==> src/rtl/blinker_pkg.sv <==
// Shared board-level definitions: debounce FSM state encoding and timing constants.
package blinker_pkg;

   typedef enum logic [1:0] {
      IDLE_LOW  = 2'd0,
      WAIT_HIGH = 2'd1,
      IDLE_HIGH = 2'd2,
      WAIT_LOW  = 2'd3
   } debounce_state_t;

   localparam int CLK_HZ      = 100_000_000;
   localparam int DEBOUNCE_MS = 10;
   localparam int HOLD_MS     = 1000;

   // Milliseconds to clock cycles at CLK_HZ.
   function automatic int ms_to_cycles(input int ms);
      return (CLK_HZ / 1000) * ms;
   endfunction

endpackage

==> src/rtl/debounce_channel.sv <==
// One input bit: 2-FF synchronizer, debounce FSM with stability counter,
// and a long-hold detector that fires once per press.
module debounce_channel
   import blinker_pkg::*;
#(
   parameter int COUNT_WIDTH  = 32,
   parameter int STABLE_COUNT = 1_000_000,
   parameter int HOLD_COUNT   = 100_000_000
) (
   input  logic i_clk,
   input  logic i_rst,
   input  logic i_raw,
   output logic o_level,
   output logic o_rise,
   output logic o_fall,
   output logic o_held
);

   localparam logic [COUNT_WIDTH-1:0] C_STABLE_LAST = COUNT_WIDTH'(STABLE_COUNT - 1);
   localparam logic [COUNT_WIDTH-1:0] C_HOLD        = COUNT_WIDTH'(HOLD_COUNT);
   localparam logic [COUNT_WIDTH-1:0] C_HOLD_LAST   = COUNT_WIDTH'(HOLD_COUNT - 1);
   localparam logic [COUNT_WIDTH-1:0] C_ONE         = COUNT_WIDTH'(1);

   logic                   r_s1, r_s2;
   debounce_state_t        r_state;
   logic [COUNT_WIDTH-1:0] r_cnt;
   logic                   r_level, r_rise, r_fall;
   logic [COUNT_WIDTH-1:0] r_hcnt;
   logic                   r_hold_done, r_held;

   // Bring the asynchronous pin into the clock domain; only r_s2 is used below.
   always_ff @(posedge i_clk or posedge i_rst) begin
      if (i_rst) begin
         r_s1 <= 1'b0;
         r_s2 <= 1'b0;
      end else begin
         r_s1 <= i_raw;
         r_s2 <= r_s1;
      end
   end

   // Accept a new level only after STABLE_COUNT identical samples; any bounce restarts.
   always_ff @(posedge i_clk or posedge i_rst) begin
      if (i_rst) begin
         r_state <= IDLE_LOW;
         r_cnt   <= '0;
         r_level <= 1'b0;
         r_rise  <= 1'b0;
         r_fall  <= 1'b0;
      end else begin
         r_rise <= 1'b0;
         r_fall <= 1'b0;
         case (r_state)
            IDLE_LOW: begin
               if (r_s2) begin
                  r_state <= WAIT_HIGH;
                  r_cnt   <= C_ONE;
               end
            end
            WAIT_HIGH: begin
               if (!r_s2) begin
                  r_state <= IDLE_LOW;
                  r_cnt   <= '0;
               end else if (r_cnt == C_STABLE_LAST) begin
                  r_state <= IDLE_HIGH;
                  r_level <= 1'b1;
                  r_rise  <= 1'b1;
                  r_cnt   <= '0;
               end else begin
                  r_cnt <= r_cnt + C_ONE;
               end
            end
            IDLE_HIGH: begin
               if (!r_s2) begin
                  r_state <= WAIT_LOW;
                  r_cnt   <= C_ONE;
               end
            end
            WAIT_LOW: begin
               if (r_s2) begin
                  r_state <= IDLE_HIGH;
                  r_cnt   <= '0;
               end else if (r_cnt == C_STABLE_LAST) begin
                  r_state <= IDLE_LOW;
                  r_level <= 1'b0;
                  r_fall  <= 1'b1;
                  r_cnt   <= '0;
               end else begin
                  r_cnt <= r_cnt + C_ONE;
               end
            end
            default: begin
               r_state <= IDLE_LOW;
               r_cnt   <= '0;
            end
         endcase
      end
   end

   // Count cycles of accepted-high level (including the release window); pulse once, saturate.
   always_ff @(posedge i_clk or posedge i_rst) begin
      if (i_rst) begin
         r_hcnt      <= '0;
         r_hold_done <= 1'b0;
         r_held      <= 1'b0;
      end else if (!r_level) begin
         r_hcnt      <= '0;
         r_hold_done <= 1'b0;
         r_held      <= 1'b0;
      end else begin
         r_held <= 1'b0;
         if (r_hcnt != C_HOLD) r_hcnt <= r_hcnt + C_ONE;
         if (!r_hold_done && (r_hcnt == C_HOLD_LAST)) begin
            r_held      <= 1'b1;
            r_hold_done <= 1'b1;
         end
      end
   end

   assign o_level = r_level;
   assign o_rise  = r_rise;
   assign o_fall  = r_fall;
   assign o_held  = r_held;

endmodule

==> src/rtl/button_debouncer.sv <==
// Board input conditioner: INPUT_WIDTH independent debounce channels.
module button_debouncer
   import blinker_pkg::*;
#(
   parameter int COUNT_WIDTH  = 32,
   parameter int STABLE_COUNT = ms_to_cycles(DEBOUNCE_MS),
   parameter int HOLD_COUNT   = ms_to_cycles(HOLD_MS),
   parameter int INPUT_WIDTH  = 4
) (
   input  logic                   i_clk,
   input  logic                   i_rst,
   input  logic [INPUT_WIDTH-1:0] i_raw_in,
   output logic [INPUT_WIDTH-1:0] o_level,
   output logic [INPUT_WIDTH-1:0] o_rise,
   output logic [INPUT_WIDTH-1:0] o_fall,
   output logic [INPUT_WIDTH-1:0] o_held
);

   for (genvar g = 0; g < INPUT_WIDTH; g++) begin : g_ch
      debounce_channel #(
         .COUNT_WIDTH  (COUNT_WIDTH),
         .STABLE_COUNT (STABLE_COUNT),
         .HOLD_COUNT   (HOLD_COUNT)
      ) u_ch (
         .i_clk   (i_clk),
         .i_rst   (i_rst),
         .i_raw   (i_raw_in[g]),
         .o_level (o_level[g]),
         .o_rise  (o_rise[g]),
         .o_fall  (o_fall[g]),
         .o_held  (o_held[g])
      );
   end

endmodule

==> config.mk <==
export PLATFORM = ihp-sg13g2
export DESIGN_NAME = button_debouncer
export DESIGN_NICKNAME = d
export VERILOG_FILES = /design/src/rtl/blinker_pkg.sv /design/src/rtl/debounce_channel.sv /design/src/rtl/button_debouncer.sv
export SDC_FILE = /design/constraint.sdc
export NUM_CORES = 1
export LEC_CHECK = 0
export BUFFER_PORTS_ARGS = -buffer_cell sg13g2_buf_2
export CORE_UTILIZATION = 56
export DETAILED_ROUTE_END_ITERATION = 7
export GPL_TIMING_DRIVEN = 0
export PLACE_DENSITY = 0.83
export SYNTH_ARGS = -nofsm -noshare
export SYNTH_HDL_FRONTEND = slang
export SYNTH_SLANG_ARGS = --single-unit
==> constraint.sdc <==
create_clock -name i_clk -period 5.3 [get_ports i_clk]
set_input_delay 0.265 -clock i_clk [delete_from_list [all_inputs] [get_ports i_clk]]
set_output_delay 0.265 -clock i_clk [all_outputs]
set_load 0.02 [all_outputs]
==> results of run 1 <==
worst max-delay path: cells and delay by family, from the launching register on:
family | cells | cell delay (ps)
AOI/OAI and AO/OA | 2 | 170
buffers and inverters | 5 | 780
and+or+nand+nor | 2 | 220
xor gates and xnor gates | 1 | 330
DFF | 1 | 170
area by class of cell:
cell class	instances	area (sq um)	share of cell area
clock buffers	49	2030	0.0642
plain buffers	190	1540	0.0487
flip-flops and latches	292	14300	0.453
inverters	65	356	0.0113
multi-input cells	1210	12300	0.390
repair buffers	131	998	0.0316
clock inverters	1	10.9	0.000345
worst paths after layout:
path	to	slack [ps]
min in group asynchronous	g_ch[1].u_ch.r_hcnt[9]	510
worst max-delay path	g_ch[3].u_ch.r_cnt[12]	3510
worst max register to register	g_ch[3].u_ch.r_cnt[12]	3510
worst min register to register	g_ch[0].u_ch.r_s2	190
max in group asynchronous	g_ch[3].u_ch.r_hcnt[7]	3980
worst min-delay path	g_ch[3].u_ch.r_s1	40
per-stage QoR:
| step | power, mW | hold WS (ps) |
|---|---|---|
| floorplan | 3.11 | 184 |
| global placement | 3.14 | 185 |
| detailed placement | 3.14 | 185 |
| CTS | 4.98 | 11.8 |
| global route | 5.07 | 0.345 |
| finish | 4.97 | 43.6 |
routing by layer:
| layer | wire length [microns] | global-route usage | up-vias |
|---|---|---|---|
| Metal4 | 2040 | 0.00375 | 2 |
| Metal3 | 19000 | 0.131 | 360 |
| Metal5 | 25 | 0 | - |
| Metal1 | - | - | 6660 |
| Metal2 | 26400 | 0.245 | 5938 |
sequential cells by signal, summed over array words and instances (netlist names):
name and cells:
g_ch.u_ch.o_rise 4, g_ch.u_ch.r_s1 4, g_ch.u_ch.o_held 4, g_ch.u_ch.o_level 4, g_ch.u_ch.r_hcnt 128, g_ch.u_ch.r_state 8
g_ch.u_ch.r_cnt 128, g_ch.u_ch.r_hold_done 4, g_ch.u_ch.r_s2 4, g_ch.u_ch.o_fall 4
kinds of logic (layout without fill, tap and decap cells):
family	after synthesis	in the layout	synth area share
AO/OA/AOI/OAI	207	207	0.0705
XOR/XNOR	159	159	0.0809
buffers and inverters	255	436	0.0663
flip-flops	292	292	0.502
multiplexers	8	8	0.00509
AND/OR/NAND/NOR	836	836	0.276
placed cells by master (no fill, tap or decap), drive strengths merged:
cell	netlist	layout
nor3	50	50
nand2	116	116
nor2b	14	14
and4	38	38
nand4	98	98
xnor2	55	55
a22oi	10	10
nand3	146	146
nand3b	9	9
a21oi	57	57
or2	8	8
nor4	69	69
and3	17	17
inv	65	66
o21ai	109	109
dfrbpq	292	292
xor2	104	104
nand2b	12	12
or4	14	14
a221oi	1	1
nor2	178	178
buf	190	369
mux2	8	8
or3	24	24
and2	43	43
dlygate4sd3	0	1
a21o	30	30
power by group:
| part | internal (mW) | switching, mW | total, mW |
|---|---|---|---|
| Clock | 1.22 | 0.637 | 1.86 |
| Sequential | 3.00 | 0.00423 | 3.00 |
| Combinational | 0.0320 | 0.0814 | 0.114 |
cell usage after synthesis (17+ instances only):
master and n:
a21o_1 30, a21oi_1 57, and2_1 43, and3_1 17
and4_1 38, buf_1 148, buf_2 32, dfrbpq_1 292
inv_1 65, nand2_1 116, nand3_1 146, nand4_1 98
nor2_1 178, nor3_1 49, nor4_1 66, o21ai_1 109
or3_1 24, xnor2_1 55, xor2_1 104
what timing repair did:
item | 4_1_cts | 5_1_grt
hold buffers | 0 | 1
endpoints found under the hold margin | 0 | 1
gates resized for setup | 0 | 0
setup buffers | 0 | 0
==> results.json, run 1 <==
{
  "rr_startpoint": "g_ch[3].u_ch.r_s2",
  "clock-sinks": 292,
  "dieArea_sq_um": 67900,
  "synth_area_leader_cell": "dfrbpq_1",
  "fmax_ghz": 0.560,
  "worstPathArrival_ps": 1970,
  "row_count": 59,
  "antenna_found_initial": 0,
  "slew_headroom": 0.832,
  "drive_gt1_frac": 0.0609,
  "fin_crit_sh": 0.337,
  "final_cells": 1938,
  "power_leakage_nw": 1340,
  "numCtsBuffers": 46,
  "gp_congestion": 0.453,
  "port_buffers": 21,
  "final_nets": 1942,
  "gr-total-overflow": 0,
  "routedWlPerCell_microns": 24.5,
  "avgSynthCellArea_sq_um": 16.2,
  "initial_utilization": 0.568,
  "dp_slack_ps": 3530,
  "critPathMostFrequentCell": "buf_1",
  "dpl.cell_count": 1887,
  "ys.flop_type": "dfrbpq_1",
  "drc": 0,
  "coreArea_sq_um": 50200,
  "ys_ff_latch": 292,
  "syn_inst": 1757,
  "insertion_delay_ps": 310,
  "antenna_left": 0,
  "dieWidth_microns": 261,
  "viasPerCell": 6.69,
  "vias": 13000,
  "netlist-cell-type-count": 31,
  "crit_required_ps": 5480,
  "finalHoldViolCount": 0,
  "final_util": 0.628,
  "taps": 0,
  "netlist_area_sq_um": 28500,
  "worstMarginPinSlew_ps": 420,
  "diodes": 0,
  "cap_violations": 0,
  "first_pass_iters": 5,
  "ios": 22,
  "crit_chain": "buf_1, xnor2_1, nand2b_1, buf_2, buf_1, buf_2, buf_1, nor2_1, o21ai_1, o21ai_1",
  "status": "finished clean",
  "hp-class": "input pin to flop",
  "finClkSkew_ps": 9.20,
  "irDropWorstVdd_mv": 5.95,
  "worstSetupStartpointType": "flop",
  "synthTopCellsByArea": "dfrbpq_1 (50%), xor2_1 (5.3%), nand3_1 (4.6%), nor2_1 (4.5%), buf_1 (3.8%)",
  "final_area_sq_um": 31600,
  "holdCritStartpoint": "i_raw_in[3]",
  "cpPeakStageDelay_ps": 330,
  "drt_iter0_drc": 910,
  "drv_fanout": 0,
  "clockRootBuffer": "buf_8",
  "die_h_microns": 261,
  "yosysSeqAreaShare": 0.502,
  "end_kind": "flop",
  "synth_warnings": 1,
  "routed_wl_microns": 47500,
  "path_clk_slew_ps": 30,
  "grtUsageTotal": 0.0916,
  "cp_slowest_cell": "xnor2_1",
  "reg2reg_depth": 10,
  "placed_area_sq_um": 29500,
  "cts_tree": "done",
  "power.density_nw_per_um2": 158,
  "synth_fp_nets": 1763,
  "tns_ps": 0,
  "rsz0062_at_grt": "false",
  "holdPathStages": 1,
  "grt_pass1_vias": 12700,
  "grt_start_max_net_pins": 9,
  "syn_to_final_growth_pct": 10.7,
  "synth_top_area_frac": 0.502,
  "clockBufferDepth": 3,
  "path_max_fanout": 8,
  "slew_viol_final": 0,
  "critical_path_class": "flop to flop",
  "critPathLaunch": "g_ch[3].u_ch.r_s2",
  "min_period_ps": 1790,
  "hpwlAfterDp_microns": 34600,
  "htree_levels": 3,
  "setup_ws_ps": 3510,
  "n_fill_cell": 2481,
  "grt_pass1_wl_microns": 78800,
  "setup_viol": 0
}
(Power assumes the default switching activity.)
==> run 2: changes to the inputs <==
ABC_AREA = 1   (was default)
CORE_UTILIZATION = 60   (was 56)
PLACE_DENSITY = 0.85   (was 0.83)
clock period = 1.65 ns   (was 5.3 ns; I/O delays follow)
==> results.json, run 2 <==
{
  "setup_ws_ps": -1020,
  "grtUsageTotal": 0.163,
  "ys.flop_type": "dfrbpq_1",
  "fin_hold_ws_ps": 191,
  "end_kind": "flop",
  "p_int_mw": 13.7,
  "synthTopCellsByArea": "dfrbpq_1 (56%), nor2_1 (7.4%), nor3_1 (6.3%), inv_1 (5.9%), nand2_1 (4.3%)",
  "drv_fanout": 0,
  "critical_path_class": "flop to flop",
  "netlist_area_sq_um": 25700,
  "numCtsBuffers": 46,
  "crit_required_ps": 1830,
  "power.share.clock": 0.381,
  "avgSynthCellArea_sq_um": 15.2,
  "fin_crit_sh": 1.62,
  "routedWlPerCell_microns": 32.6,
  "routed_wl_microns": 74900,
  "final_common_cell": "buf_1",
  "port_buffers": 21,
  "taps": 0,
  "combPwrFrac": 0.024,
  "drc": 0,
  "seqPwrFrac": 0.595,
  "ys_ff_latch": 292,
  "dpl.cell_count": 1798,
  "ios": 22,
  "power.density_nw_per_um2": 473,
  "synth_area_leader_cell": "dfrbpq_1",
  "grt_start_max_net_pins": 9,
  "irDropWorstVdd_mv": 10.5,
  "status": "complete, but fails checks",
  "coreArea_sq_um": 42100,
  "hpwlAfterDp_microns": 30500,
  "path_clk_slew_ps": 30,
  "grt_pass1_wl_microns": 113000,
  "worstSetupStartpointType": "flop",
  "synth_fp_nets": 1703,
  "worstMarginPinSlew_ps": 497,
  "gp_congestion": 0.462,
  "dr.max_layer_used": "Metal5",
  "htree_levels": 3,
  "yosysMostFrequentCell": "dfrbpq_1",
  "p_sw_mw": 2.57,
  "dieWidth_microns": 242,
  "viasPerCell": 7.14,
  "grt_pass1_vias": 16400,
  "tns_ps": -50840,
  "yosysSeqAreaShare": 0.556,
  "crit_path_end": "g_ch[3].u_ch.r_cnt[31]",
  "setup_viol": 123,
  "insertion_delay_ps": 320,
  "syn_inst": 1697,
  "synth_warnings": 1,
  "r2r-end": "g_ch[3].u_ch.r_cnt[31]",
  "initial_utilization": 0.611,
  "final_cells": 2300,
  "rrSetupSlack_ps": -1020,
  "antenna_left": 0,
  "dp_slack_ps": -991,
  "finClkSkew_ps": 12.5,
  "failed_checks": "negative setup slack",
  "cap_violations": 0,
  "dr_wl_metal4_microns": 13800,
  "power_leakage_nw": 792,
  "cts_tree": "done",
  "wl_metal2_microns": 35100,
  "clockBufferDepth": 3,
  "fmax_ghz": 0.374,
  "hp-class": "flop to flop",
  "slew_headroom": 0.802,
  "critPathLaunch": "g_ch[3].u_ch.r_cnt[0]",
  "netlist-cell-type-count": 29,
  "final_cell_mix": "buf_1 (448), dfrbpq_1 (261), inv_1 (202)",
  "rsz0062_at_grt": "true",
  "synth_commonest_cells": "dfrbpq_1 (292), inv_1 (277), nor2_1 (261)",
  "synth_top_area_frac": 0.556,
  "antenna_found_initial": 0,
  "syn_to_final_growth_pct": 33.5,
  "switching_share": 0.159,
  "worstPathArrival_ps": 2860,
  "finalHoldViolCount": 0,
  "holdCritStartpoint": "g_ch[1].u_ch.r_s1",
  "first_pass_iters": 5,
  "top_regs": "g_ch.u_ch.r_cnt: 128 flops, g_ch.u_ch.r_hcnt: 128 flops, g_ch.u_ch.r_state: 8 flops",
  "min_period_ps": 2670,
  "clock-sinks": 292,
  "die_h_microns": 242,
  "final_nets": 2304,
  "drive_gt1_frac": 0.287,
  "rr_startpoint": "g_ch[3].u_ch.r_cnt[0]",
  "wl_metal3_microns": 25800,
  "diodes": 0,
  "n_fill_cell": 1310,
  "slew_viol_final": 0,
  "row_count": 54,
  "reg2reg_depth": 21,
  "clockRootBuffer": "buf_8",
  "path_max_fanout": 2,
  "drt_iter0_drc": 2130,
  "gr-total-overflow": 0,
  "dieArea_sq_um": 58600,
  "vias": 16400
}
## run 2: layout make-up
cell class / count / area, sq um / area share
multi-input cells: 1071 / 11000 / 0.320
plain buffers: 50 / 372 / 0.0108
inverters: 282 / 1770 / 0.0516
clock buffers: 49 / 2030 / 0.0590
clock inverters: 1 / 10.9 / 0.000317
repair buffers: 555 / 4820 / 0.140
flip-flops and latches: 292 / 14400 / 0.418
## run 2: what timing repair did
item	4_1_cts	5_1_grt
gates resized for setup	80	436
hold buffers	4	0
setup buffers	693	259
endpoints found under the hold margin	4	0
pin swaps	90	195
setup endpoints to repair	120	215
## run 2: power by group through the flow
stage | logic (mW) | registers [mW] | clock network (mW)
after global placement | 0.236 | 9.75 | 0
after CTS | 0.327 | 9.65 | 5.97
after detailed placement | 0.288 | 9.72 | 0
after global routing | 0.419 | 9.65 | 6.41
final | 0.393 | 9.65 | 6.19
after floorplan | 0.178 | 9.73 | 0
## run 2: worst min path at each step
| stage | endpoint | slack, ps | cells after the start |
|---|---|---|---|
| 5_1_grt | g_ch[0].u_ch.r_s2 | 200 | 0 |
| 2_1_floorplan | g_ch[0].u_ch.r_s1 | 110 | 0 |
| 3_3_place_gp | g_ch[3].u_ch.r_s1 | 170 | 1 |
| 4_1_cts | g_ch[0].u_ch.r_s2 | 190 | 0 |
| 6_report | g_ch[1].u_ch.r_s2 | 190 | 0 |
| 3_5_place_dp | g_ch[0].u_ch.r_s1 | 170 | 1 |
## run 2: kinds of logic (layout without fill, tap and decap cells)
| kind of cell | Yosys count | count (layout) | synth area share |
|---|---|---|---|
| buf+inv | 334 | 937 | 0.0754 |
| simple gates | 870 | 870 | 0.293 |
| flops | 292 | 292 | 0.556 |
| compound gates | 196 | 196 | 0.0726 |
| xor+xnor | 5 | 5 | 0.00282 |
## run 2: metal layers
layer,up-vias,GRT usage
Metal3,1652,0.194
Metal2,7683,0.417
Metal4,49,0.0735
Metal1,7039,-
Metal5,-,0
## run 2: worst max-delay path, stage by stage, from the launching register on
cell and delay (ps):
dfrbpq_2 200, nand3_1 150, nor2b_2 80, nand3_1 160, nor2_2 90, buf_2 100, nand3_1 120, nor3_2 100
nand4_1 190, nor2_2 130, nand2_2 90, nor2_2 80, nand4_1 200, nor2_2 120, nand2_2 70, nor2_2 60
nand3_1 110, buf_4 120, buf_8 80, nor3_2 70, nand4_1 160, nand2_1 70
## run 2: metrics by stage
step	instance area (sq um)	util	power, mW
2_1_floorplan	26100	-	9.91
3_3_place_gp	26300	0.625	9.99
3_5_place_dp	26900	0.639	10.0
4_1_cts	34200	0.811	15.9
5_1_grt	34300	0.815	16.5
6_report	34300	0.815	16.2
==> run 3: changes to the inputs <==
ABC_AREA = 0   (was 1)
==> results.json, run 3 (synthesis results as in run 1) <==
{
  "status": "finished clean",
  "critical_path_class": "flop to flop",
  "syn_to_final_growth_pct": 11.8,
  "viasPerCell": 6.74,
  "n_fill_cell": 2088,
  "gp_congestion": 0.461,
  "drt_iter0_drc": 986,
  "cp_top_family": "simple AND/OR/NAND/NOR gates",
  "gr-total-overflow": 0,
  "fmax_ghz": 0.645,
  "end_kind": "flop",
  "cap_violations": 0,
  "multi_input_area_sq_um": 12400,
  "drv_fanout": 0,
  "clockBufferDepth": 3,
  "hpwlAfterDp_microns": 34300,
  "initial_utilization": 0.609,
  "clockRootBuffer": "buf_8",
  "drc": 0,
  "htree_levels": 3,
  "r2r-end": "g_ch[3].u_ch.r_cnt[30]",
  "routed_wl_microns": 48600,
  "routedWlPerCell_microns": 24.8,
  "critPathLaunch": "g_ch[3].u_ch.r_cnt[1]",
  "total_power_mw": 16.0,
  "clock-sinks": 292,
  "dieWidth_microns": 253,
  "grt_pass1_vias": 12800,
  "ios": 22,
  "vias": 13200,
  "slew_viol_final": 0,
  "cts_tree": "done",
  "grt_pass1_wl_microns": 79900,
  "worstPathArrival_ps": 1730,
  "first_pass_iters": 7,
  "drive_gt1_frac": 0.0780,
  "crit_chain": "buf_2, nand4_1, buf_1, or3_1, buf_2, or4_1, buf_1, or4_1, o21ai_1",
  "grtUsageTotal": 0.0980,
  "fin_crit_sh": 0.940,
  "insertion_delay_ps": 310,
  "power.density_nw_per_um2": 501,
  "numCtsBuffers": 46,
  "p_int_mw": 13.7,
  "rr_startpoint": "g_ch[3].u_ch.r_cnt[1]",
  "final_util": 0.681,
  "grt_start_max_net_pins": 9,
  "coreArea_sq_um": 46800,
  "antenna_left": 0,
  "row_count": 57,
  "final_common_cell": "dfrbpq_1",
  "slew_headroom": 0.844,
  "path_max_fanout": 7,
  "final_nets": 1965,
  "antenna_found_initial": 0,
  "crit_path_end": "g_ch[3].u_ch.r_cnt[30]",
  "top_regs": "g_ch.u_ch.r_cnt: 128 flops, g_ch.u_ch.r_hcnt: 128 flops, g_ch.u_ch.r_state: 8 flops",
  "min_period_ps": 1550,
  "rsz0062_at_grt": "false",
  "switching_share": 0.145,
  "p_sw_mw": 2.32,
  "finClkSkew_ps": 10.4,
  "cp_slowest_cell": "or4_1",
  "irDropWorstVdd_mv": 8.65,
  "power_leakage_nw": 1140,
  "die_h_microns": 253,
  "port_buffers": 21,
  "finalHoldViolCount": 0,
  "worstSetupStartpointType": "flop",
  "worstMarginPinSlew_ps": 390,
  "cp.depth": 9,
  "taps": 0,
  "seqPwrFrac": 0.603,
  "power.share.clock": 0.373,
  "cpPeakStageDelay_ps": 210,
  "diodes": 0,
  "combPwrFrac": 0.024,
  "path_clk_slew_ps": 30,
  "hp-class": "flop to flop",
  "crit_buf_inv": 4,
  "rrSetupSlack_ps": 100,
  "reg2reg_depth": 9,
  "final_cell_mix": "dfrbpq_1 (292), buf_1 (255), nor2_1 (177)",
  "seqCellArea_sq_um": 14300,
  "holdPathStages": 0,
  "crit_required_ps": 1830,
  "dieArea_sq_um": 64000,
  "setup_viol": 0,
  "fin_hold_ws_ps": 191
}
## run 3: worst reg2reg max path, stage delays in order, from the launching register on
cell	delay [ps]
dfrbpq_1	170
buf_2	100
nand4_1	110
buf_1	160
or3_1	170
buf_2	110
or4_1	210
buf_1	130
or4_1	200
o21ai_1	50
## run 3: how the worst min path moves through the flow
stage / from / endpoint / slack (ps)
2_1_floorplan: i_raw_in[0] / g_ch[0].u_ch.r_s1 / 110
3_3_place_gp: i_raw_in[1] / g_ch[1].u_ch.r_s1 / 170
3_5_place_dp: i_raw_in[0] / g_ch[0].u_ch.r_s1 / 170
4_1_cts: g_ch[3].u_ch.r_s1 / g_ch[3].u_ch.r_s2 / 190
5_1_grt: g_ch[0].u_ch.r_s1 / g_ch[0].u_ch.r_s2 / 190
6_report: g_ch[0].u_ch.r_s1 / g_ch[0].u_ch.r_s2 / 190
## run 3: repair_timing
| action | in CTS | in global routing |
|---|---|---|
| gates resized for setup | 3 | 32 |
| setup buffers | 9 | 15 |
| hold buffers | 4 | 0 |
| endpoints found under the hold margin | 4 | 0 |
| setup endpoints to repair | 27 | 87 |
| pin swaps | 4 | 14 |
## run 3: area by class of cell
type / count / share of cell area
Multi-Input combinational cell: 1210 / 0.389
Clock buffer: 49 / 0.0636
Buffer: 187 / 0.0477
Timing Repair Buffer: 157 / 0.0393
Sequential cell: 292 / 0.449
Clock inverter: 1 / 0.000341
Inverter: 65 / 0.0113
## run 3: power groups by stage
stage	logic [mW]	registers (mW)	clock network (mW)
CTS	0.372	9.64	6.00
detailed placement	0.358	9.72	0
global route	0.417	9.64	6.24
finish	0.377	9.64	5.96
global placement	0.293	9.75	0
floorplan	0.227	9.73	0
## run 3: through the flow
stage | TNS, ps | instance area, sq um | cells | worst slack, ps
global route | 0 | 31900 | 1961 | 5.32
global placement | -130150 | 28700 | 1778 | -551
floorplan | 0 | 28500 | 1757 | 84.5
detailed placement | -652 | 29500 | 1886 | -135
finish | 0 | 31900 | 1961 | 98.5
CTS | 0 | 31700 | 1949 | 24.4
## run 3: layer usage
layer / wire [microns] / global-route usage / share of wire / up-vias
Metal3: 19600 / 0.139 / 0.40 / 482
Metal2: 26700 / 0.266 / 0.55 / 6019
Metal5: 13 / 0 / 0.00027 / -
Metal4: 2280 / 0.00135 / 0.047 / 4
Metal1: - / - / - / 6708
